<file path="src/rtl/commit_ctrl_if.sv">
// Commit bundle from the write-back stage plus the retire/flush results
// produced by commit_ctrl.
interface commit_ctrl_if;
  logic [1:0]  commit_valid;
  logic [5:0]  is_exception1;
  logic [5:0]  is_exception2;
  logic [41:0] cause1;
  logic [41:0] cause2;
  logic [31:0] commit_pc1;
  logic [31:0] commit_pc2;
  logic [31:0] commit_addr1;
  logic [31:0] commit_addr2;
  logic [1:0]  commit_idle;
  logic [1:0]  commit_ertn;
  logic [1:0]  reg_we;
  logic [4:0]  reg_waddr1;
  logic [4:0]  reg_waddr2;
  logic [31:0] reg_wdata1;
  logic [31:0] reg_wdata2;
  logic [1:0]  csr_we;
  logic [13:0] csr_addr1;
  logic [13:0] csr_addr2;
  logic [31:0] csr_wdata1;
  logic [31:0] csr_wdata2;
  logic [31:0] csr_eentry;
  logic [31:0] csr_era;
  logic        interrupt;

  logic [1:0]  rf_we_o;
  logic [4:0]  rf_waddr1_o;
  logic [4:0]  rf_waddr2_o;
  logic [31:0] rf_wdata1_o;
  logic [31:0] rf_wdata2_o;
  logic [1:0]  csr_we_o;
  logic [13:0] csr_addr1_o;
  logic [13:0] csr_addr2_o;
  logic [31:0] csr_wdata1_o;
  logic [31:0] csr_wdata2_o;
  logic        flush_o;
  logic [31:0] new_pc_o;
  logic        exc_valid_o;
  logic [6:0]  exc_cause_o;
  logic [31:0] exc_era_o;
  logic [31:0] exc_badv_o;
  logic        ertn_o;
  logic        idle_o;

  modport master (
    output commit_valid, is_exception1, is_exception2, cause1, cause2,
           commit_pc1, commit_pc2, commit_addr1, commit_addr2,
           commit_idle, commit_ertn, reg_we, reg_waddr1, reg_waddr2,
           reg_wdata1, reg_wdata2, csr_we, csr_addr1, csr_addr2,
           csr_wdata1, csr_wdata2, csr_eentry, csr_era, interrupt,
    input  rf_we_o, rf_waddr1_o, rf_waddr2_o, rf_wdata1_o, rf_wdata2_o,
           csr_we_o, csr_addr1_o, csr_addr2_o, csr_wdata1_o, csr_wdata2_o,
           flush_o, new_pc_o, exc_valid_o, exc_cause_o, exc_era_o,
           exc_badv_o, ertn_o, idle_o
  );

  modport slave (
    input  commit_valid, is_exception1, is_exception2, cause1, cause2,
           commit_pc1, commit_pc2, commit_addr1, commit_addr2,
           commit_idle, commit_ertn, reg_we, reg_waddr1, reg_waddr2,
           reg_wdata1, reg_wdata2, csr_we, csr_addr1, csr_addr2,
           csr_wdata1, csr_wdata2, csr_eentry, csr_era, interrupt,
    output rf_we_o, rf_waddr1_o, rf_waddr2_o, rf_wdata1_o, rf_wdata2_o,
           csr_we_o, csr_addr1_o, csr_addr2_o, csr_wdata1_o, csr_wdata2_o,
           flush_o, new_pc_o, exc_valid_o, exc_cause_o, exc_era_o,
           exc_badv_o, ertn_o, idle_o
  );
endinterface

</file>
<file path="src/rtl/commit_ctrl.sv">
// Dual-issue commit controller: picks which slots retire in program order,
// raises exception/ertn/idle flushes with a redirect PC, and parks in IDLE
// until an interrupt arrives. All outputs are registered.
module commit_ctrl #(
  parameter logic [6:0] INT_CAUSE = 7'h00
) (
  input logic          clk,
  input logic          rst,
  commit_ctrl_if.slave bus
);

  localparam logic [0:0] RUN  = 1'b0;
  localparam logic [0:0] IDLE = 1'b1;

  logic [0:0]  state, state_n;
  logic [31:0] held_pc, held_pc_n;

  logic [1:0]  rf_we_n, csr_we_n;
  logic        flush_n, exc_valid_n, ertn_n;
  logic [31:0] new_pc_n, era_n, badv_n;
  logic [6:0]  exc_cause_n;
  logic        slot2_eval, slot2_int;
  logic [31:0] pc1_inc, pc2_inc;

  assign pc1_inc = bus.commit_pc1 + 32'd4;
  assign pc2_inc = bus.commit_pc2 + 32'd4;

  // Cause of the highest-priority flagged stage; later (higher) bits overwrite.
  function automatic logic [6:0] pick_cause(input logic [5:0] flags, input logic [41:0] causes);
    logic [6:0] r;
    r = '0;
    for (int unsigned k = 0; k < 6; k++) begin
      if (flags[k]) r = causes[k*7 +: 7];
    end
    return r;
  endfunction

  // Retire/flush decision for the current commit bundle.
  always_comb begin
    state_n     = state;
    held_pc_n   = held_pc;
    rf_we_n     = '0;
    csr_we_n    = '0;
    flush_n     = 1'b0;
    new_pc_n    = '0;
    exc_valid_n = 1'b0;
    exc_cause_n = '0;
    era_n       = '0;
    badv_n      = '0;
    ertn_n      = 1'b0;
    slot2_eval  = 1'b0;
    slot2_int   = 1'b0;
    // The bundle following a flush belongs to squashed younger instructions.
    if (!bus.flush_o) begin
      if (state == IDLE) begin
        if (bus.interrupt) begin
          exc_valid_n = 1'b1;
          exc_cause_n = INT_CAUSE;
          era_n       = held_pc;
          new_pc_n    = bus.csr_eentry;
          flush_n     = 1'b1;
          state_n     = RUN;
        end
      end else if (bus.commit_valid[0]) begin
        if (bus.interrupt) begin
          exc_valid_n = 1'b1;
          exc_cause_n = INT_CAUSE;
          era_n       = bus.commit_pc1;
          new_pc_n    = bus.csr_eentry;
          flush_n     = 1'b1;
        end else if (|bus.is_exception1) begin
          exc_valid_n = 1'b1;
          exc_cause_n = pick_cause(bus.is_exception1, bus.cause1);
          era_n       = bus.commit_pc1;
          badv_n      = bus.is_exception1[5] ? bus.commit_pc1 : bus.commit_addr1;
          new_pc_n    = bus.csr_eentry;
          flush_n     = 1'b1;
        end else begin
          rf_we_n[0]  = bus.reg_we[0];
          csr_we_n[0] = bus.csr_we[0];
          if (bus.commit_ertn[0]) begin
            ertn_n   = 1'b1;
            new_pc_n = bus.csr_era;
            flush_n  = 1'b1;
          end else if (bus.commit_idle[0]) begin
            new_pc_n  = pc1_inc;
            held_pc_n = pc1_inc;
            flush_n   = 1'b1;
            state_n   = IDLE;
          end else begin
            slot2_eval = 1'b1;
          end
        end
      end else begin
        // Slot 2 stands alone and is therefore also the interrupt victim.
        slot2_eval = 1'b1;
        slot2_int  = 1'b1;
      end

      if (slot2_eval && bus.commit_valid[1]) begin
        if (slot2_int && bus.interrupt) begin
          exc_valid_n = 1'b1;
          exc_cause_n = INT_CAUSE;
          era_n       = bus.commit_pc2;
          new_pc_n    = bus.csr_eentry;
          flush_n     = 1'b1;
        end else if (|bus.is_exception2) begin
          exc_valid_n = 1'b1;
          exc_cause_n = pick_cause(bus.is_exception2, bus.cause2);
          era_n       = bus.commit_pc2;
          badv_n      = bus.is_exception2[5] ? bus.commit_pc2 : bus.commit_addr2;
          new_pc_n    = bus.csr_eentry;
          flush_n     = 1'b1;
        end else begin
          rf_we_n[1]  = bus.reg_we[1];
          csr_we_n[1] = bus.csr_we[1];
          if (bus.commit_ertn[1]) begin
            ertn_n   = 1'b1;
            new_pc_n = bus.csr_era;
            flush_n  = 1'b1;
          end else if (bus.commit_idle[1]) begin
            new_pc_n  = pc2_inc;
            held_pc_n = pc2_inc;
            flush_n   = 1'b1;
            state_n   = IDLE;
          end
        end
      end
    end
  end

  // Register state and every output.
  always_ff @(posedge clk or posedge rst) begin
    if (rst) begin
      state            <= RUN;
      held_pc          <= '0;
      bus.rf_we_o      <= '0;
      bus.rf_waddr1_o  <= '0;
      bus.rf_waddr2_o  <= '0;
      bus.rf_wdata1_o  <= '0;
      bus.rf_wdata2_o  <= '0;
      bus.csr_we_o     <= '0;
      bus.csr_addr1_o  <= '0;
      bus.csr_addr2_o  <= '0;
      bus.csr_wdata1_o <= '0;
      bus.csr_wdata2_o <= '0;
      bus.flush_o      <= 1'b0;
      bus.new_pc_o     <= '0;
      bus.exc_valid_o  <= 1'b0;
      bus.exc_cause_o  <= '0;
      bus.exc_era_o    <= '0;
      bus.exc_badv_o   <= '0;
      bus.ertn_o       <= 1'b0;
      bus.idle_o       <= 1'b0;
    end else begin
      state            <= state_n;
      held_pc          <= held_pc_n;
      bus.rf_we_o      <= rf_we_n;
      bus.rf_waddr1_o  <= bus.reg_waddr1;
      bus.rf_waddr2_o  <= bus.reg_waddr2;
      bus.rf_wdata1_o  <= bus.reg_wdata1;
      bus.rf_wdata2_o  <= bus.reg_wdata2;
      bus.csr_we_o     <= csr_we_n;
      bus.csr_addr1_o  <= bus.csr_addr1;
      bus.csr_addr2_o  <= bus.csr_addr2;
      bus.csr_wdata1_o <= bus.csr_wdata1;
      bus.csr_wdata2_o <= bus.csr_wdata2;
      bus.flush_o      <= flush_n;
      bus.new_pc_o     <= new_pc_n;
      bus.exc_valid_o  <= exc_valid_n;
      bus.exc_cause_o  <= exc_cause_n;
      bus.exc_era_o    <= era_n;
      bus.exc_badv_o   <= badv_n;
      bus.ertn_o       <= ertn_n;
      bus.idle_o       <= (state_n == IDLE);
    end
  end

endmodule

</file>
<file path="src/flat_wrapper.sv">
// flat-port wrapper written by rule: the top's interface ports become plain ports
module commit_ctrl_flat 
#(
  parameter logic [6:0] INT_CAUSE = 7'h00
)
  (clk, rst, bus_commit_valid, bus_is_exception1, bus_is_exception2, bus_cause1, bus_cause2, bus_commit_pc1, bus_commit_pc2, bus_commit_addr1, bus_commit_addr2, bus_commit_idle, bus_commit_ertn, bus_reg_we, bus_reg_waddr1, bus_reg_waddr2, bus_reg_wdata1, bus_reg_wdata2, bus_csr_we, bus_csr_addr1, bus_csr_addr2, bus_csr_wdata1, bus_csr_wdata2, bus_csr_eentry, bus_csr_era, bus_interrupt, bus_rf_we_o, bus_rf_waddr1_o, bus_rf_waddr2_o, bus_rf_wdata1_o, bus_rf_wdata2_o, bus_csr_we_o, bus_csr_addr1_o, bus_csr_addr2_o, bus_csr_wdata1_o, bus_csr_wdata2_o, bus_flush_o, bus_new_pc_o, bus_exc_valid_o, bus_exc_cause_o, bus_exc_era_o, bus_exc_badv_o, bus_ertn_o, bus_idle_o);
  commit_ctrl_if bus_i ();
  input logic clk;
  input logic rst;
  input wire logic [$bits(bus_i.commit_valid)-1:0] bus_commit_valid;
  input wire logic [$bits(bus_i.is_exception1)-1:0] bus_is_exception1;
  input wire logic [$bits(bus_i.is_exception2)-1:0] bus_is_exception2;
  input wire logic [$bits(bus_i.cause1)-1:0] bus_cause1;
  input wire logic [$bits(bus_i.cause2)-1:0] bus_cause2;
  input wire logic [$bits(bus_i.commit_pc1)-1:0] bus_commit_pc1;
  input wire logic [$bits(bus_i.commit_pc2)-1:0] bus_commit_pc2;
  input wire logic [$bits(bus_i.commit_addr1)-1:0] bus_commit_addr1;
  input wire logic [$bits(bus_i.commit_addr2)-1:0] bus_commit_addr2;
  input wire logic [$bits(bus_i.commit_idle)-1:0] bus_commit_idle;
  input wire logic [$bits(bus_i.commit_ertn)-1:0] bus_commit_ertn;
  input wire logic [$bits(bus_i.reg_we)-1:0] bus_reg_we;
  input wire logic [$bits(bus_i.reg_waddr1)-1:0] bus_reg_waddr1;
  input wire logic [$bits(bus_i.reg_waddr2)-1:0] bus_reg_waddr2;
  input wire logic [$bits(bus_i.reg_wdata1)-1:0] bus_reg_wdata1;
  input wire logic [$bits(bus_i.reg_wdata2)-1:0] bus_reg_wdata2;
  input wire logic [$bits(bus_i.csr_we)-1:0] bus_csr_we;
  input wire logic [$bits(bus_i.csr_addr1)-1:0] bus_csr_addr1;
  input wire logic [$bits(bus_i.csr_addr2)-1:0] bus_csr_addr2;
  input wire logic [$bits(bus_i.csr_wdata1)-1:0] bus_csr_wdata1;
  input wire logic [$bits(bus_i.csr_wdata2)-1:0] bus_csr_wdata2;
  input wire logic [$bits(bus_i.csr_eentry)-1:0] bus_csr_eentry;
  input wire logic [$bits(bus_i.csr_era)-1:0] bus_csr_era;
  input wire logic [$bits(bus_i.interrupt)-1:0] bus_interrupt;
  output wire logic [$bits(bus_i.rf_we_o)-1:0] bus_rf_we_o;
  output wire logic [$bits(bus_i.rf_waddr1_o)-1:0] bus_rf_waddr1_o;
  output wire logic [$bits(bus_i.rf_waddr2_o)-1:0] bus_rf_waddr2_o;
  output wire logic [$bits(bus_i.rf_wdata1_o)-1:0] bus_rf_wdata1_o;
  output wire logic [$bits(bus_i.rf_wdata2_o)-1:0] bus_rf_wdata2_o;
  output wire logic [$bits(bus_i.csr_we_o)-1:0] bus_csr_we_o;
  output wire logic [$bits(bus_i.csr_addr1_o)-1:0] bus_csr_addr1_o;
  output wire logic [$bits(bus_i.csr_addr2_o)-1:0] bus_csr_addr2_o;
  output wire logic [$bits(bus_i.csr_wdata1_o)-1:0] bus_csr_wdata1_o;
  output wire logic [$bits(bus_i.csr_wdata2_o)-1:0] bus_csr_wdata2_o;
  output wire logic [$bits(bus_i.flush_o)-1:0] bus_flush_o;
  output wire logic [$bits(bus_i.new_pc_o)-1:0] bus_new_pc_o;
  output wire logic [$bits(bus_i.exc_valid_o)-1:0] bus_exc_valid_o;
  output wire logic [$bits(bus_i.exc_cause_o)-1:0] bus_exc_cause_o;
  output wire logic [$bits(bus_i.exc_era_o)-1:0] bus_exc_era_o;
  output wire logic [$bits(bus_i.exc_badv_o)-1:0] bus_exc_badv_o;
  output wire logic [$bits(bus_i.ertn_o)-1:0] bus_ertn_o;
  output wire logic [$bits(bus_i.idle_o)-1:0] bus_idle_o;
  assign bus_i.commit_valid = bus_commit_valid;
  assign bus_i.is_exception1 = bus_is_exception1;
  assign bus_i.is_exception2 = bus_is_exception2;
  assign bus_i.cause1 = bus_cause1;
  assign bus_i.cause2 = bus_cause2;
  assign bus_i.commit_pc1 = bus_commit_pc1;
  assign bus_i.commit_pc2 = bus_commit_pc2;
  assign bus_i.commit_addr1 = bus_commit_addr1;
  assign bus_i.commit_addr2 = bus_commit_addr2;
  assign bus_i.commit_idle = bus_commit_idle;
  assign bus_i.commit_ertn = bus_commit_ertn;
  assign bus_i.reg_we = bus_reg_we;
  assign bus_i.reg_waddr1 = bus_reg_waddr1;
  assign bus_i.reg_waddr2 = bus_reg_waddr2;
  assign bus_i.reg_wdata1 = bus_reg_wdata1;
  assign bus_i.reg_wdata2 = bus_reg_wdata2;
  assign bus_i.csr_we = bus_csr_we;
  assign bus_i.csr_addr1 = bus_csr_addr1;
  assign bus_i.csr_addr2 = bus_csr_addr2;
  assign bus_i.csr_wdata1 = bus_csr_wdata1;
  assign bus_i.csr_wdata2 = bus_csr_wdata2;
  assign bus_i.csr_eentry = bus_csr_eentry;
  assign bus_i.csr_era = bus_csr_era;
  assign bus_i.interrupt = bus_interrupt;
  assign bus_rf_we_o = bus_i.rf_we_o;
  assign bus_rf_waddr1_o = bus_i.rf_waddr1_o;
  assign bus_rf_waddr2_o = bus_i.rf_waddr2_o;
  assign bus_rf_wdata1_o = bus_i.rf_wdata1_o;
  assign bus_rf_wdata2_o = bus_i.rf_wdata2_o;
  assign bus_csr_we_o = bus_i.csr_we_o;
  assign bus_csr_addr1_o = bus_i.csr_addr1_o;
  assign bus_csr_addr2_o = bus_i.csr_addr2_o;
  assign bus_csr_wdata1_o = bus_i.csr_wdata1_o;
  assign bus_csr_wdata2_o = bus_i.csr_wdata2_o;
  assign bus_flush_o = bus_i.flush_o;
  assign bus_new_pc_o = bus_i.new_pc_o;
  assign bus_exc_valid_o = bus_i.exc_valid_o;
  assign bus_exc_cause_o = bus_i.exc_cause_o;
  assign bus_exc_era_o = bus_i.exc_era_o;
  assign bus_exc_badv_o = bus_i.exc_badv_o;
  assign bus_ertn_o = bus_i.ertn_o;
  assign bus_idle_o = bus_i.idle_o;
  commit_ctrl #(.INT_CAUSE(INT_CAUSE)) u_core (.clk(clk), .rst(rst), .bus(bus_i));
endmodule
</file>
<file path="config.mk">
export PLATFORM = ihp-sg13g2
export DESIGN_NAME = commit_ctrl_flat
export DESIGN_NICKNAME = d
export VERILOG_FILES = /design/src/rtl/commit_ctrl_if.sv /design/src/rtl/commit_ctrl.sv /design/src/flat_wrapper.sv
export SDC_FILE = /design/constraint.sdc
export NUM_CORES = 1
export LEC_CHECK = 0
export ABC_AREA = 0
export BUFFER_PORTS_ARGS = -buffer_cell sg13g2_buf_2
export CORE_ASPECT_RATIO = 0.8
export CORE_UTILIZATION = 43
export DETAILED_ROUTE_END_ITERATION = 10
export HOLD_SLACK_MARGIN = 0.05
export PLACE_DENSITY = 0.77
export SLEW_MARGIN = 20
export SYNTH_ARGS = -nofsm -noshare
export SYNTH_HDL_FRONTEND = slang
export SYNTH_SLANG_ARGS = --single-unit
</file>
<file path="constraint.sdc">
create_clock -name clk -period 5.4 [get_ports clk]
set_input_delay 0.27 -clock clk [delete_from_list [all_inputs] [get_ports clk]]
set_output_delay 0.27 -clock clk [all_outputs]
set_load 0.05 [all_outputs]
</file>
<file path="ihp-sg13g2_excerpts/config.mk">
# Some lines of ihp-sg13g2/config.mk
# A value set with ?= is a default, which the design's own settings replace.
export DONT_USE_CELLS += \
sg13g2_lgcp_1 \
sg13g2_sighold \
sg13g2_slgcp_1 \
sg13g2_dfrbp_2
export CORE_MARGIN ?= 17.5
export PLACE_DENSITY ?= 0.65
export MIN_ROUTING_LAYER    ?= Metal2
export MAX_ROUTING_LAYER    ?= Metal5
</file>
<file path="ihp-sg13g2_excerpts/tech.lef">
# Some lines of ihp-sg13g2/lef/sg13g2_tech.lef
LAYER Metal1
  TYPE ROUTING ;
  DIRECTION HORIZONTAL ;
  PITCH 0.42 ;
  WIDTH 0.16 ;
END Metal1
LAYER Metal2
  TYPE ROUTING ;
  DIRECTION VERTICAL ;
  PITCH 0.48 ;
  WIDTH 0.20 ;
END Metal2
LAYER Metal3
  TYPE ROUTING ;
  DIRECTION HORIZONTAL ;
  PITCH 0.42 ;
  WIDTH 0.20 ;
END Metal3
LAYER Metal4
  TYPE ROUTING ;
  DIRECTION VERTICAL ;
  PITCH 0.48 ;
  WIDTH 0.20 ;
END Metal4
LAYER Metal5
  TYPE ROUTING ;
  DIRECTION HORIZONTAL ;
  PITCH 0.42 ;
  WIDTH 0.20 ;
END Metal5
# Some lines of ihp-sg13g2/lef/sg13g2_stdcell.lef
SITE CoreSite
  CLASS CORE ;
  SIZE 0.48 BY 3.78 ;
END CoreSite
</file>
<file path="ihp-sg13g2_excerpts/setRC.tcl">
# Some lines of ihp-sg13g2/setRC.tcl
# Resistance in kohm and capacitance in pF, per um of wire. Final timing uses extracted values instead.
set_layer_rc -layer Metal2 -resistance 2.53519E-03 -capacitance 1.69121E-04
set_layer_rc -layer Metal3 -resistance 1.54329E-03 -capacitance 1.82832E-04
set_layer_rc -layer Metal4 -resistance 6.31424E-04 -capacitance 1.66454E-04
set_layer_rc -layer Metal5 -resistance 6.84051E-04 -capacitance 8.57431E-05
set_wire_rc -signal -resistance 2.07259E-03 -capacitance 1.73072E-04
set_wire_rc -clock -resistance 2.48603E-03 -capacitance 1.44812E-04
</file>
<file path="ihp-sg13g2_excerpts/cells.lib">
/* An excerpt, not the whole library; the values are those that the flow read. It holds, for a
   selection of cell families, the type with the most instances after synthesis (run 1). It also
   covers part of the worst setup path after synthesis (run 1). Delay tables are given for some arcs
   of that path, cut to the rows and columns near its slews and loads. Of an arc's conditions, only
   those that set its delay on the path are kept. Further tables are examples, with their first few
   index points only. Everything else is left out. */
/* ihp-sg13g2/lib/sg13g2_stdcell_typ_1p20V_25C.lib */
library (sg13g2_stdcell_typ_1p20V_25C) {
  delay_model : table_lookup;
  capacitive_load_unit (1,pf);
  leakage_power_unit : "1pW";
  time_unit : "1ns";
  voltage_unit : "1V";
  input_threshold_pct_fall : 50;
  input_threshold_pct_rise : 50;
  nom_temperature : 25;
  nom_voltage : 1.2;
  output_threshold_pct_fall : 50;
  output_threshold_pct_rise : 50;
  slew_lower_threshold_pct_fall : 20;
  slew_lower_threshold_pct_rise : 20;
  slew_upper_threshold_pct_fall : 80;
  slew_upper_threshold_pct_rise : 80;
  operating_conditions (sg13g2_stdcell_typ_1p20V_25C) {
    process : 1;
    temperature : 25;
    voltage : 1.2;
  }
  lu_table_template (TIMING_DELAY_7x7ds1) {
    variable_1 : input_net_transition;
    variable_2 : total_output_net_capacitance;
  }
  power_lut_template (passive_POWER_7x1ds1) {
    variable_1 : input_transition_time;
  }
  cell (sg13g2_a221oi_1) {
    area : 14.5152;
    pin (Y) {
      direction : "output";
      function : "!((A1*A2)+(B1*B2)+C1)";
      timing () {
        related_pin : "B1";
        timing_sense : negative_unate;
        timing_type : combinational;
        when : "(A1 * !A2 * B2 * !C1)";
        cell_rise (TIMING_DELAY_7x7ds1) {
          index_1 ("0.0186, 0.0966");
          index_2 ("0.001, 0.0234");
          values ( \
            "0.0954356, 0.296232", \
            "0.122105, 0.32595" \
          );
        }
      }
    }
    pin (A1) {
      direction : "input";
      capacitance : 0.00296655;
      rise_capacitance : 0.00294125;
      fall_capacitance : 0.00299185;
    }
    pin (A2) {
      direction : "input";
      capacitance : 0.00300247;
      rise_capacitance : 0.00305076;
      fall_capacitance : 0.00295419;
    }
    pin (B1) {
      direction : "input";
      capacitance : 0.00292453;
      rise_capacitance : 0.00291621;
      fall_capacitance : 0.00293285;
    }
    pin (B2) {
      direction : "input";
      capacitance : 0.00302059;
      rise_capacitance : 0.00308525;
      fall_capacitance : 0.00295594;
    }
    pin (C1) {
      direction : "input";
      capacitance : 0.0028559;
      rise_capacitance : 0.00293337;
      fall_capacitance : 0.00277843;
    }
  }
  cell (sg13g2_a22oi_1) {
    area : 10.8486;
    cell_leakage_power : 138.865;
    pin (Y) {
      direction : "output";
      function : "!((A1*A2)+(B1*B2))";
    }
    pin (A1) {
      direction : "input";
      capacitance : 0.00310361;
      rise_capacitance : 0.00308057;
      fall_capacitance : 0.00312665;
    }
    pin (A2) {
      direction : "input";
      capacitance : 0.00309569;
      rise_capacitance : 0.00314706;
      fall_capacitance : 0.00304433;
    }
    pin (B1) {
      direction : "input";
      capacitance : 0.00303787;
      rise_capacitance : 0.00317505;
      fall_capacitance : 0.0029007;
    }
    pin (B2) {
      direction : "input";
      capacitance : 0.00301539;
      rise_capacitance : 0.00307879;
      fall_capacitance : 0.002952;
    }
  }
  cell (sg13g2_buf_1) {
    area : 7.2576;
    pin (X) {
      direction : "output";
      function : "A";
      timing () {
        related_pin : "A";
        timing_sense : positive_unate;
        timing_type : combinational;
        cell_rise (TIMING_DELAY_7x7ds1) {
          index_1 ("0.0186, 0.0966, 0.174");
          index_2 ("0.001, 0.0234");
          values ( \
            "0.0497009, 0.115315", \
            "0.0829743, 0.149228", \
            "0.103788, 0.170779" \
          );
        }
      }
    }
    pin (A) {
      direction : "input";
      capacitance : 0.00226339;
      rise_capacitance : 0.00229273;
      fall_capacitance : 0.00223405;
    }
  }
  cell (sg13g2_dfrbpq_1) {
    area : 48.9888;
    cell_leakage_power : 510.516;
    pin (Q) {
      direction : "output";
      function : "IQ";
    }
    pin (CLK) {
      direction : "input";
      capacitance : 0.00276968;
      rise_capacitance : 0.00296935;
      fall_capacitance : 0.00253673;
      internal_power () {
        rise_power (passive_POWER_7x1ds1) {
          index_1 ("0.0186, 0.0966, 0.174");
          values ( \
            "0.0110468, 0.0106605, 0.0106869" \
          );
        }
      }
    }
    pin (D) {
      direction : "input";
      capacitance : 0.00141962;
      rise_capacitance : 0.00140953;
      fall_capacitance : 0.00142972;
    }
    pin (RESET_B) {
      direction : "input";
      capacitance : 0.00508666;
      rise_capacitance : 0.00509659;
      fall_capacitance : 0.00507838;
    }
    ff (IQ,IQN) {
      clear : "RESET_B'";
      clocked_on : "CLK";
      next_state : "D";
    }
  }
  cell (sg13g2_nand2_1) {
    area : 7.2576;
    cell_leakage_power : 81.2456;
    pin (Y) {
      direction : "output";
      function : "!(A*B)";
      timing () {
        related_pin : "A";
        timing_sense : negative_unate;
        timing_type : combinational;
        cell_fall (TIMING_DELAY_7x7ds1) {
          index_1 ("0.0966, 0.174");
          index_2 ("0.001, 0.0234");
          values ( \
            "0.0529312, 0.165599", \
            "0.0657727, 0.201198" \
          );
        }
      }
    }
    pin (A) {
      direction : "input";
      capacitance : 0.00288593;
      rise_capacitance : 0.00292764;
      fall_capacitance : 0.00284422;
    }
    pin (B) {
      direction : "input";
      capacitance : 0.00297812;
      rise_capacitance : 0.00309603;
      fall_capacitance : 0.0028602;
    }
  }
  cell (sg13g2_nor4_1) {
    area : 10.8864;
    pin (Y) {
      direction : "output";
      function : "!(A+B+C+D)";
      timing () {
        related_pin : "B";
        timing_sense : negative_unate;
        timing_type : combinational;
        cell_rise (TIMING_DELAY_7x7ds1) {
          index_1 ("0.0186, 0.0966, 0.174");
          index_2 ("0.001, 0.0234, 0.039");
          values ( \
            "0.110973, 0.377816, 0.561058", \
            "0.136035, 0.404107, 0.587948", \
            "0.152795, 0.425111, 0.609337" \
          );
        }
      }
    }
    pin (A) {
      direction : "input";
      capacitance : 0.00298675;
      rise_capacitance : 0.0029524;
      fall_capacitance : 0.00302109;
    }
    pin (B) {
      direction : "input";
      capacitance : 0.003003;
      rise_capacitance : 0.00299387;
      fall_capacitance : 0.00301212;
    }
    pin (C) {
      direction : "input";
      capacitance : 0.00297233;
      rise_capacitance : 0.00298617;
      fall_capacitance : 0.00295848;
    }
    pin (D) {
      direction : "input";
      capacitance : 0.00283259;
      rise_capacitance : 0.00292446;
      fall_capacitance : 0.00274073;
    }
  }
  cell (sg13g2_xor2_1) {
    area : 14.5152;
    pin (X) {
      direction : "output";
      function : "(A^B)";
      timing () {
        related_pin : "B";
        timing_sense : non_unate;
        timing_type : combinational;
        cell_fall (TIMING_DELAY_7x7ds1) {
          index_1 ("0.0966, 0.174");
          index_2 ("0.001, 0.0234, 0.039");
          values ( \
            "0.0684126, 0.17613, 0.240803", \
            "0.0867431, 0.213214, 0.281447" \
          );
        }
      }
    }
    pin (A) {
      direction : "input";
      capacitance : 0.00574527;
      rise_capacitance : 0.00581365;
      fall_capacitance : 0.00567688;
    }
    pin (B) {
      direction : "input";
      capacitance : 0.00513561;
      rise_capacitance : 0.00521677;
      fall_capacitance : 0.00505445;
    }
  }
}
</file>
# == Word-level counts from Yosys, hierarchy flattened ==
# Index checks and enable logic that the tools add are counted.
# op_classes
mux,131
n_reduce_logical,4
n_addsub,2
# ops
op,count
32-bit two-way mux,43
7-bit two-way mux,20
1-bit two-way mux,66
"32-bit by 3-bit adder with 32-bit output, second input constant",2
6-bit OR reduction,2
2-bit two-way mux,2
1-bit logical AND,2
# word_totals
reg_bits,309
wordCells,156

# == Longest topological paths before layout ==
# Gate-level depths: netlist (run 1).
# logic_depth
depth_word,14
ltp_mapped,11
mapped_depth_nobuf,6

# == Least setup slack after synthesis (run 1) ==
# OpenSTA, ideal clock, no wires.
# synth_timing
kind,input-to-reg
start,input bus_commit_pc2[3]
end,register u_core.held_pc[27]
path_buffers,3
t_required_ps,5273
cell_stages,9
setup_slack_ps,3852
arrival_ps,1421
path_cell_list,buf_1 -> nand4_1 -> buf_1 -> or4_1 -> buf_1 -> nor4_1 -> xor2_1 -> a221oi_1 -> nand2_1
# synth_via
elab_chain_len,6
# synth_lines
item,line_no,text
"start, declared",flat_wrapper.sv:16,input wire logic [$bits(bus_i.commit_pc2)-1:0] bus_commit_pc2;
32-bit by 3-bit adder with 32-bit output,commit_ctrl.sv:26,assign pc2_inc = bus.commit_pc2 + 32'd4;
32-bit two-way mux,commit_ctrl.sv:121,end else if (bus.commit_idle[1]) begin
32-bit two-way mux,commit_ctrl.sv:117,if (bus.commit_ertn[1]) begin
32-bit two-way mux,commit_ctrl.sv:107,end else if (|bus.is_exception2) begin
32-bit two-way mux,commit_ctrl.sv:101,if (slot2_int && bus.interrupt) begin
32-bit two-way mux,commit_ctrl.sv:100,if (slot2_eval && bus.commit_valid[1]) begin
"end signal, assigned",commit_ctrl.sv:157,held_pc <= held_pc_n;
"end, declared",commit_ctrl.sv:16,"logic [31:0] held_pc, held_pc_n;"
# Every way passes these cells.
# A chain may end at the register's enable or synchronous reset.

# == The excerpt's cells in the synthesized netlist (run 1) ==
# synth_cells_by_type
cell,count,area_um2
dfrbpq_1,309,15137.5
a22oi_1,125,1356.1
nand2_1,110,798.3
buf_1,98,711.2
a221oi_1,16,232.2
xor2_1,15,217.7
nor4_1,14,152.4
types not in the excerpt (26),505,5544.8
all cells,1192,24150.4

# == Slew, load and delay along the worst setup path after synthesis (run 1) ==
# OpenSTA, ideal clock, no wires.
# synth_path_start
kind,input-to-reg
port_arrival_ns,0.2700
# synth_path_arcs
cell,pins,edges,in_slew_ns,fanout,load_cap_pF,arc_delay_ns,out_arrival_ns
buf_1,A -> X,rise -> rise,0.0000,7,0.0229,0.1058,0.3758
nand4_1,B -> Y,rise -> fall,0.1016,1,0.0022,0.1085,0.4843
buf_1,A -> X,fall -> fall,0.0777,6,0.0226,0.1318,0.6161
or4_1,A -> X,fall -> fall,0.0779,1,0.0022,0.2110,0.8271
buf_1,A -> X,fall -> fall,0.0406,6,0.0181,0.1043,0.9314
nor4_1,B -> Y,fall -> rise,0.0645,1,0.0052,0.1761,1.1075
xor2_1,B -> X,rise -> fall,0.1529,1,0.0029,0.0922,1.1997
a221oi_1,B1 -> Y,fall -> rise,0.0619,2,0.0062,0.1575,1.3572
nand2_1,A -> Y,rise -> fall,0.1473,1,0.0014,0.0638,1.4210
# synth_path_end
arrival_ns,1.4210
t_required_ns,5.2734
setup_slack_ns,3.8524

==> qor.log, run 1 <==
[synthesis] Distinct cells, synth 33
[final_layout] most common cell after layout, fill and taps aside sg13g2_buf_2
[setup_path] largest fanout of any net on the critical path 8
[timing] setup clock skew after layout 16.7 ps
[synthesis] Mapped Nets 1659
[cts] CTS root buf sg13g2_buf_8
[cts] clock tree from TritonCTS built
[final_layout] Finished Core Util 0.649
[timing] minimum period implied by the final worst setup slack 2400 ps
[die] Die Footprint 74100 um2
[global_route] first-pass GRT wire length 120000 um
[final_layout] total number of nets in the final design 2634
[die] chip height 247 um
[timing] Finish-stage setup viols 0
[synthesis] sequential cell area fraction in the yosys report 0.627
[timing] slew at the pin closest to its max-slew limit 717 ps
[timing] max-slew violation count 0
[detailed_routing] post-detailed-route DRC marker count 0
[cts] Max Root-Sink Buffers 3
[cts] post-CTS setup buffers 0
[die] tap cell count 0
[global_route] initial antenna violation count 0
[cts] Clk Latency, worst-skew pair 310 ps
[final_layout] fillcell total 2484
[power] leakage power 1550 nW
[global_route] total global-route track usage 0.146
[synthesis] syn_area_per_cell 20.3 um2
[detailed_routing] via count of the routed design 13301
[final_layout] Diodes inserted 0
[detailed_routing] Detailed Routing Iterations Pass 1 5
[die] die boundary width 300 um
[synthesis] library cell occupying the most area in the post-synthesis netlist sg13g2_dfrbpq_1
[timing] final hold slack 110 ps
[cts] post-CTS clock slew at the launch and capture registers of the worst setup and hold paths 30 ps
[power] Net Sw Frac 0.200
[place] input/output buffers 743
[timing] Fmax achieved 417 MHz
[place] Setup WS pre-CTS 2790 ps
[power] total power 0.00588 W
[place] Final Wtd Congestion 0.636
[power] power density over the cells 165 nW/um2
[synthesis] Top FF cell, synth sg13g2_dfrbpq_1
[power] part of the power in combinational logic 0.131
[timing] post-layout worst setup margin 3000 ps
[timing] max-slew headroom at the worst pin 0.714
[synthesis] fraction of synthesized cell area taken by the top area cell type 0.627
[timing] final-layout setup total negative slack 0 ps
[cts] Gates resized, CTS repair 0
[final_layout] fraction of final layout cells sized beyond drive strength 1 0.370
[setup_path] family with the most delay on the worst path simple AND/OR/NAND/NOR gates
[die] count of boundary I/O pins 744
[setup_path] Worst Setup Path Type register to register
[setup_path] crit end category register
[global_route] total gr overflow 0
[cts] TritonCTS buffer count 48
[timing] pins over their fanout limit 0
[die] Placement Rows 55
[final_layout] area added between synthesis and finish 47.7%
[place] Detailed Place HPWL 66900 um
[detailed_routing] initial detailed-routing violation count 898
[synthesis] post-synthesis sequential element count 309
[detailed_routing] count of nets left with antenna violations after detail routing 0
[timing] RSZ-0062 raised after global routing no
[setup_path] crit path cell chain nor2b_1 -> nand4_1 -> nor3_1 -> o21ai_1 -> buf_1 -> buf_1 -> nand2_1 -> o21ai_1
[hold_path] Worst Hold Class input port to register
[cts] number of clock sinks seen by CTS 309
[detailed_routing] average vias per placed instance 6.14
[status] status complete, no violations
[setup_path] kind of launch point of the worst setup path register
[die] starting density of the core 0.439
[setup_path] WP buf/inv 2
[detailed_routing] total wirelength of the detailed-routed design 86900 um
[power] Cell Int Power 0.00471 W
[synthesis] Mapped Area 24200 um2
[synthesis] dominant cells by area after synthesis sg13g2_dfrbpq_1 (63%), sg13g2_a22oi_1 (5.6%), sg13g2_mux2_1 (4.8%)
[cts] H-tree levels 3
[setup_path] slowest stage cell on the critical path sg13g2_nor3_1
[timing] final worst path period share 0.444
[setup_path] largest stage delay on the critical path 600 ps
[final_layout] most frequent cells in the layout sg13g2_buf_2 (743), sg13g2_dfrbpq_1 (309), sg13g2_dlygate4sd3_1 (166), sg13g2_buf_1 (137), sg13g2_a22oi_1 (125)
[power] worst ir drop on vdd 2.73 mV
[synthesis] number of warnings issued by yosys 1
[die] placeable core area 55000 um2
[timing] Hold Violations, Final 0
[detailed_routing] average detailed-routed wire length per instance 40.1 um
[global_route] via count of the first global-routing pass 13574
[power] proportion of power drawn by the clock network 0.320
[setup_path] Worst Path Arrival 2580 ps
[job] max cap viols 0
[power] Switching Power 0.00118 W
[global_route] largest net degree at the start of global routing 9
[synthesis] Post-Synthesis Cells 1192
[setup_path] data required time at the worst endpoint 5580 ps
[power] fraction of power consumed by sequential logic 0.549
-- worst reg2reg max path, delay by kind of cell, from the launching register on --
kind	cells	stage delay (ps)
compound gates	2	480
buf+inv	2	460
flops	1	200
simple gates	4	1120
-- through the flow --
stage / area, um2 / instances
2_1_floorplan: 24200 / 1192
3_3_place_gp: 30900 / 1951
3_5_place_dp: 30900 / 1951
4_1_cts: 35700 / 2166
5_1_grt: 35700 / 2167
6_report: 35700 / 2167
-- worst paths after layout --
path | from | end | slack [ps] | cells after the start
min reg2reg | u_core.held_pc[11] | u_core.held_pc[11] | 280 | 2
max reg2reg | u_core.bus.idle_o | u_core.held_pc[13] | 3000 | 8
min in group asynchronous | rst | u_core.bus.csr_wdata2_o[6] | 230 | 2
min | bus_csr_we[0] | u_core.bus.csr_we_o[0] | 110 | 2
max | u_core.bus.idle_o | u_core.held_pc[13] | 3000 | 8
max in group asynchronous | rst | u_core.bus.csr_we_o[1] | 3540 | 9
-- cell usage after synthesis (21+ instances only) --
cell             instances
sg13g2_dfrbpq_1        309
sg13g2_a22oi_1         125
sg13g2_nand2_1         110
sg13g2_buf_1            98
sg13g2_a21oi_1          66
sg13g2_mux2_1           64
sg13g2_o21ai_1          64
sg13g2_nor2_1           44
sg13g2_xnor2_1          40
sg13g2_nor3_1           33
sg13g2_nand4_1          26
sg13g2_and2_1           24
sg13g2_nand3_1          21
-- cell families (layout without fill, tap and decap cells) --
group                     after synthesis  after routing  share of synthesized area
and+or+nand+nor                       344            344                      0.128
muxes                                  64             64                     0.0481
buffers and inverters                 141           1116                     0.0452
DFF                                   309            309                      0.627
xor gates and xnor gates               55             55                     0.0331
AOI/OAI and AO/OA                     279            279                      0.119
-- layer usage --
layer / global-route usage / part of all wire / routed length [um] / vias up
Metal5: 0 / 0.00089 / 77 / -
Metal4: 0.00280 / 0.031 / 2660 / 9
Metal3: 0.236 / 0.45 / 39200 / 419
Metal2: 0.355 / 0.52 / 44900 / 6461
Metal1: - / - / - / 6412
-- power groups by stage --
stage                     logic, W  clock network (W)  registers, W
final                     0.000771            0.00189       0.00323
after global placement    0.000668                  0       0.00324
after CTS                 0.000757            0.00187       0.00322
after floorplan           0.000179                  0       0.00347
after global routing      0.000809            0.00197       0.00323
after detailed placement  0.000679                  0       0.00324
-- final cells by class --
type                            instances  area (um2)  share of cell area
Clock buffer                           50        2050              0.0575
Inverter                               20         111             0.00310
Sequential cell                       309       15100               0.424
Multi-Input combinational cell        742        7930               0.222
Timing Repair Buffer                 1046       10400               0.293
-- state kept, by name, indices dropped and copies added (netlist names) --
register and count:
u_core.bus.exc_cause_o 7, u_core.bus.ertn_o 1, u_core.held_pc 32, u_core.bus.csr_we_o 2, u_core.bus.csr_wdata2_o 32, u_core.bus.exc_valid_o 1, u_core.bus.csr_wdata1_o 32, u_core.bus.rf_wdata2_o 32
u_core.bus.rf_waddr1_o 5, u_core.bus.idle_o 1, u_core.bus.rf_we_o 2, u_core.bus.csr_addr2_o 14, u_core.bus.new_pc_o 32, u_core.bus.rf_waddr2_o 5, u_core.bus.exc_badv_o 32, u_core.bus.flush_o 1
u_core.bus.rf_wdata1_o 32, u_core.bus.exc_era_o 32, u_core.bus.csr_addr1_o 14
-- repair_timing --
action	in CTS	in global routing
hold buffers	165	1
hold endpoints to repair	165	1
endpoints found under the setup margin	0	0
Note: power is estimated with default switching activity, not from simulation.
==> run 2: changes to the inputs <==
CORE_UTILIZATION = 47   (was 43)
PLACE_DENSITY = 0.8   (was 0.77)
clock period = 2.4 ns   (was 5.4 ns; I/O delays follow)
==> run 2 against run 1 <==
  * Clock skew is 8.3 ps higher
  * Flip-flop and latch count stayed put
  * Non-clock buffer count is 95 higher
  * Worst hold slack worse by 50 ps
  * Sequential share of layout area is 1.7 points lower
  * Via count is 8.1% higher
  * Critical path depth is 2 higher
  * Die area is 7.4% lower
  * Sequential power is 130% higher
  * Clock power is 130% higher
  * Register-to-register slack worse by 2800 ps
  * First-iteration DRC count is 41% higher
  * Critical endpoint is now u_core.bus.new_pc_o[25]
  * Largest cell class unchanged
  * Largest power group unchanged
==> qor.log, run 2 (same netlist as run 1, synthesis figures left out) <==
[status] status complete, no violations
[hold_path] startpoint of the worst hold path bus_commit_pc2[17]
[detailed_routing] average detailed-routed wire length per instance 40.8 um
[setup_path] largest fanout of any net on the critical path 8
[hold_path] count of cells along the worst hold path 3
[die] starting density of the core 0.477
[power] worst ir drop on vdd 9.36 mV
[die] die boundary width 288 um
[timing] minimum period implied by the final worst setup slack 2310 ps
[die] tap cell count 0
[setup_path] largest stage delay on the critical path 450 ps
[setup_path] kind of launch point of the worst setup path input port
[setup_path] Crit. path cell count 10
[global_route] largest net degree at the start of global routing 9
[place] input/output buffers 743
[hold_path] Worst Hold Class input port to register
[setup_path] family with the most delay on the worst path buffers and inverters
[setup_path] path depth of the worst reg2reg path 8
[timing] slew at the pin closest to its max-slew limit 661 ps
[cts] post-CTS setup buffers 0
[setup_path] crit path cell chain dlygate4sd3_1 -> buf_2 -> nor2b_1 -> nand2_1 -> or2_1 -> o21ai_1 -> buf_2 -> a22oi_1 -> dlygate4sd3_1 -> o21ai_1
[place] Detailed Place HPWL 67500 um
[detailed_routing] Detailed Routing Iterations Pass 1 5
[timing] max-slew violation count 0
[timing] pins over their fanout limit 0
[setup_path] Worst Path Arrival 2480 ps
[detailed_routing] post-detailed-route DRC marker count 0
[power] power density over the cells 361 nW/um2
[setup_path] crit end category register
[final_layout] fillcell total 2020
[cts] Clk Latency, worst-skew pair 320 ps
[final_layout] most frequent cells in the layout sg13g2_buf_2 (752), sg13g2_dfrbpq_1 (309), sg13g2_dlygate4sd3_1 (250), sg13g2_buf_1 (136), sg13g2_a22oi_1 (125)
[final_layout] Diodes inserted 0
[power] leakage power 1220 nW
[final_layout] most common cell after layout, fill and taps aside sg13g2_buf_2
[setup_path] launching element of the worst setup path bus_commit_valid[1]
[global_route] via count of the first global-routing pass 14396
[timing] setup clock skew after layout 25.1 ps
[cts] number of clock sinks seen by CTS 309
[cts] Gates resized, CTS repair 0
[global_route] first-pass GRT wire length 129000 um
[detailed_routing] average vias per placed instance 6.36
[cts] H-tree levels 3
[timing] final worst path period share 0.962
[detailed_routing] via count of the routed design 14384
[timing] RSZ-0062 raised after global routing no
[die] Placement Rows 53
[final_layout] total number of nets in the final design 2729
[timing] Hold Violations, Final 0
[setup_path] Worst Setup Path Type input port to register
[die] placeable core area 50700 um2
[setup_path] WP buf/inv 4
[setup_path] data required time at the worst endpoint 2570 ps
[detailed_routing] initial detailed-routing violation count 1269
[setup_path] launch point of the worst reg-to-reg path u_core.bus.idle_o
[cts] TritonCTS buffer count 48
[detailed_routing] total wirelength of the detailed-routed design 92300 um
[job] max cap viols 0
[cts] CTS root buf sg13g2_buf_8
[die] chip height 238 um
[final_layout] area added between synthesis and finish 53.9%
[cts] clock tree from TritonCTS built
[die] count of boundary I/O pins 744
[timing] Finish-stage setup viols 0
[global_route] total gr overflow 0
[cts] post-CTS clock slew at the launch and capture registers of the worst setup and hold paths 30 ps
[global_route] total global-route track usage 0.169
[timing] final hold slack 60.6 ps
[timing] final-layout setup total negative slack 0 ps
[global_route] initial antenna violation count 0
[die] Die Footprint 68600 um2
[setup_path] slowest stage cell on the critical path sg13g2_o21ai_1
[detailed_routing] count of nets left with antenna violations after detail routing 0
[final_layout] fraction of final layout cells sized beyond drive strength 1 0.360
[place] Final Wtd Congestion 0.647
[timing] max-slew headroom at the worst pin 0.736
[timing] Fmax achieved 433 MHz
[cts] Max Root-Sink Buffers 3
==> run 2: changes by cell type in the layout (fill, tap and decap cells not counted) <==
| cell | delta |
|---|---|
| sg13g2_buf_4 | +1 |
| sg13g2_buf_1 | -1 |
| sg13g2_buf_8 | +2 |
| sg13g2_dlygate4sd3_1 | +84 |
| sg13g2_buf_2 | +9 |
| sg13g2_inv_2 | -1 |
| sg13g2_inv_4 | +1 |
==> run 2: final timing paths <==
check / end / slack (ps)
worst max-delay path: u_core.bus.new_pc_o[25] / 90
worst min-delay path: u_core.bus.exc_era_o[17] / 60
worst max register to register: u_core.bus.new_pc_o[25] / 170
worst min register to register: u_core.held_pc[16] / 290
max in group asynchronous: u_core.bus.csr_wdata1_o[1] / 1390
min in group asynchronous: u_core.held_pc[15] / 100
==> run 2: where the power goes <==
part / total, W / internal, W / switching, W
clock: 0.00430 / 0.00272 / 0.00158
sequential: 0.00727 / 0.00720 / 0.0000675
combinational: 0.00186 / 0.000758 / 0.00110
==> run 2: per-layer routing <==
metal / up-vias / wire, um / GRT usage
Metal5: - / 145 / 0
Metal4: 14 / 4900 / 0.0113
Metal1: 6608 / - / -
Metal2: 7105 / 47300 / 0.423
Metal3: 657 / 40000 / 0.260
==> run 2: stage by stage <==
stage / util / setup WS (ps) / instances / power (W) / cell area (um2)
floorplan: - / 726 / 1192 / 0.00817 / 24200
global placement: 0.613 / 578 / 1962 / 0.00881 / 31000
detailed placement: 0.613 / 542 / 1962 / 0.00883 / 31000
CTS: 0.733 / 241 / 2259 / 0.0133 / 37100
global route: 0.734 / 13.8 / 2262 / 0.0137 / 37200
finish: 0.734 / 91.0 / 2262 / 0.0134 / 37200
==> run 2: final cells by class <==
type / count / area (um2) / area share
Sequential cell: 309 / 15100 / 0.407
Timing Repair Buffer: 1141 / 12000 / 0.321
Multi-Input combinational cell: 742 / 7930 / 0.213
Clock buffer: 50 / 2050 / 0.0551
Inverter: 20 / 114 / 0.00307
==> run 2: what timing repair did <==
action	in CTS	in global routing
hold endpoints to repair	225	3
hold buffers	247	3
endpoints found under the setup margin	0	0
==> run 2: worst min-delay path, delay by kind of cell <==
family	cells	cell delay [ps]
AOI/OAI and AO/OA	1	60
and+or+nand+nor	1	50
buffers and inverters	1	110
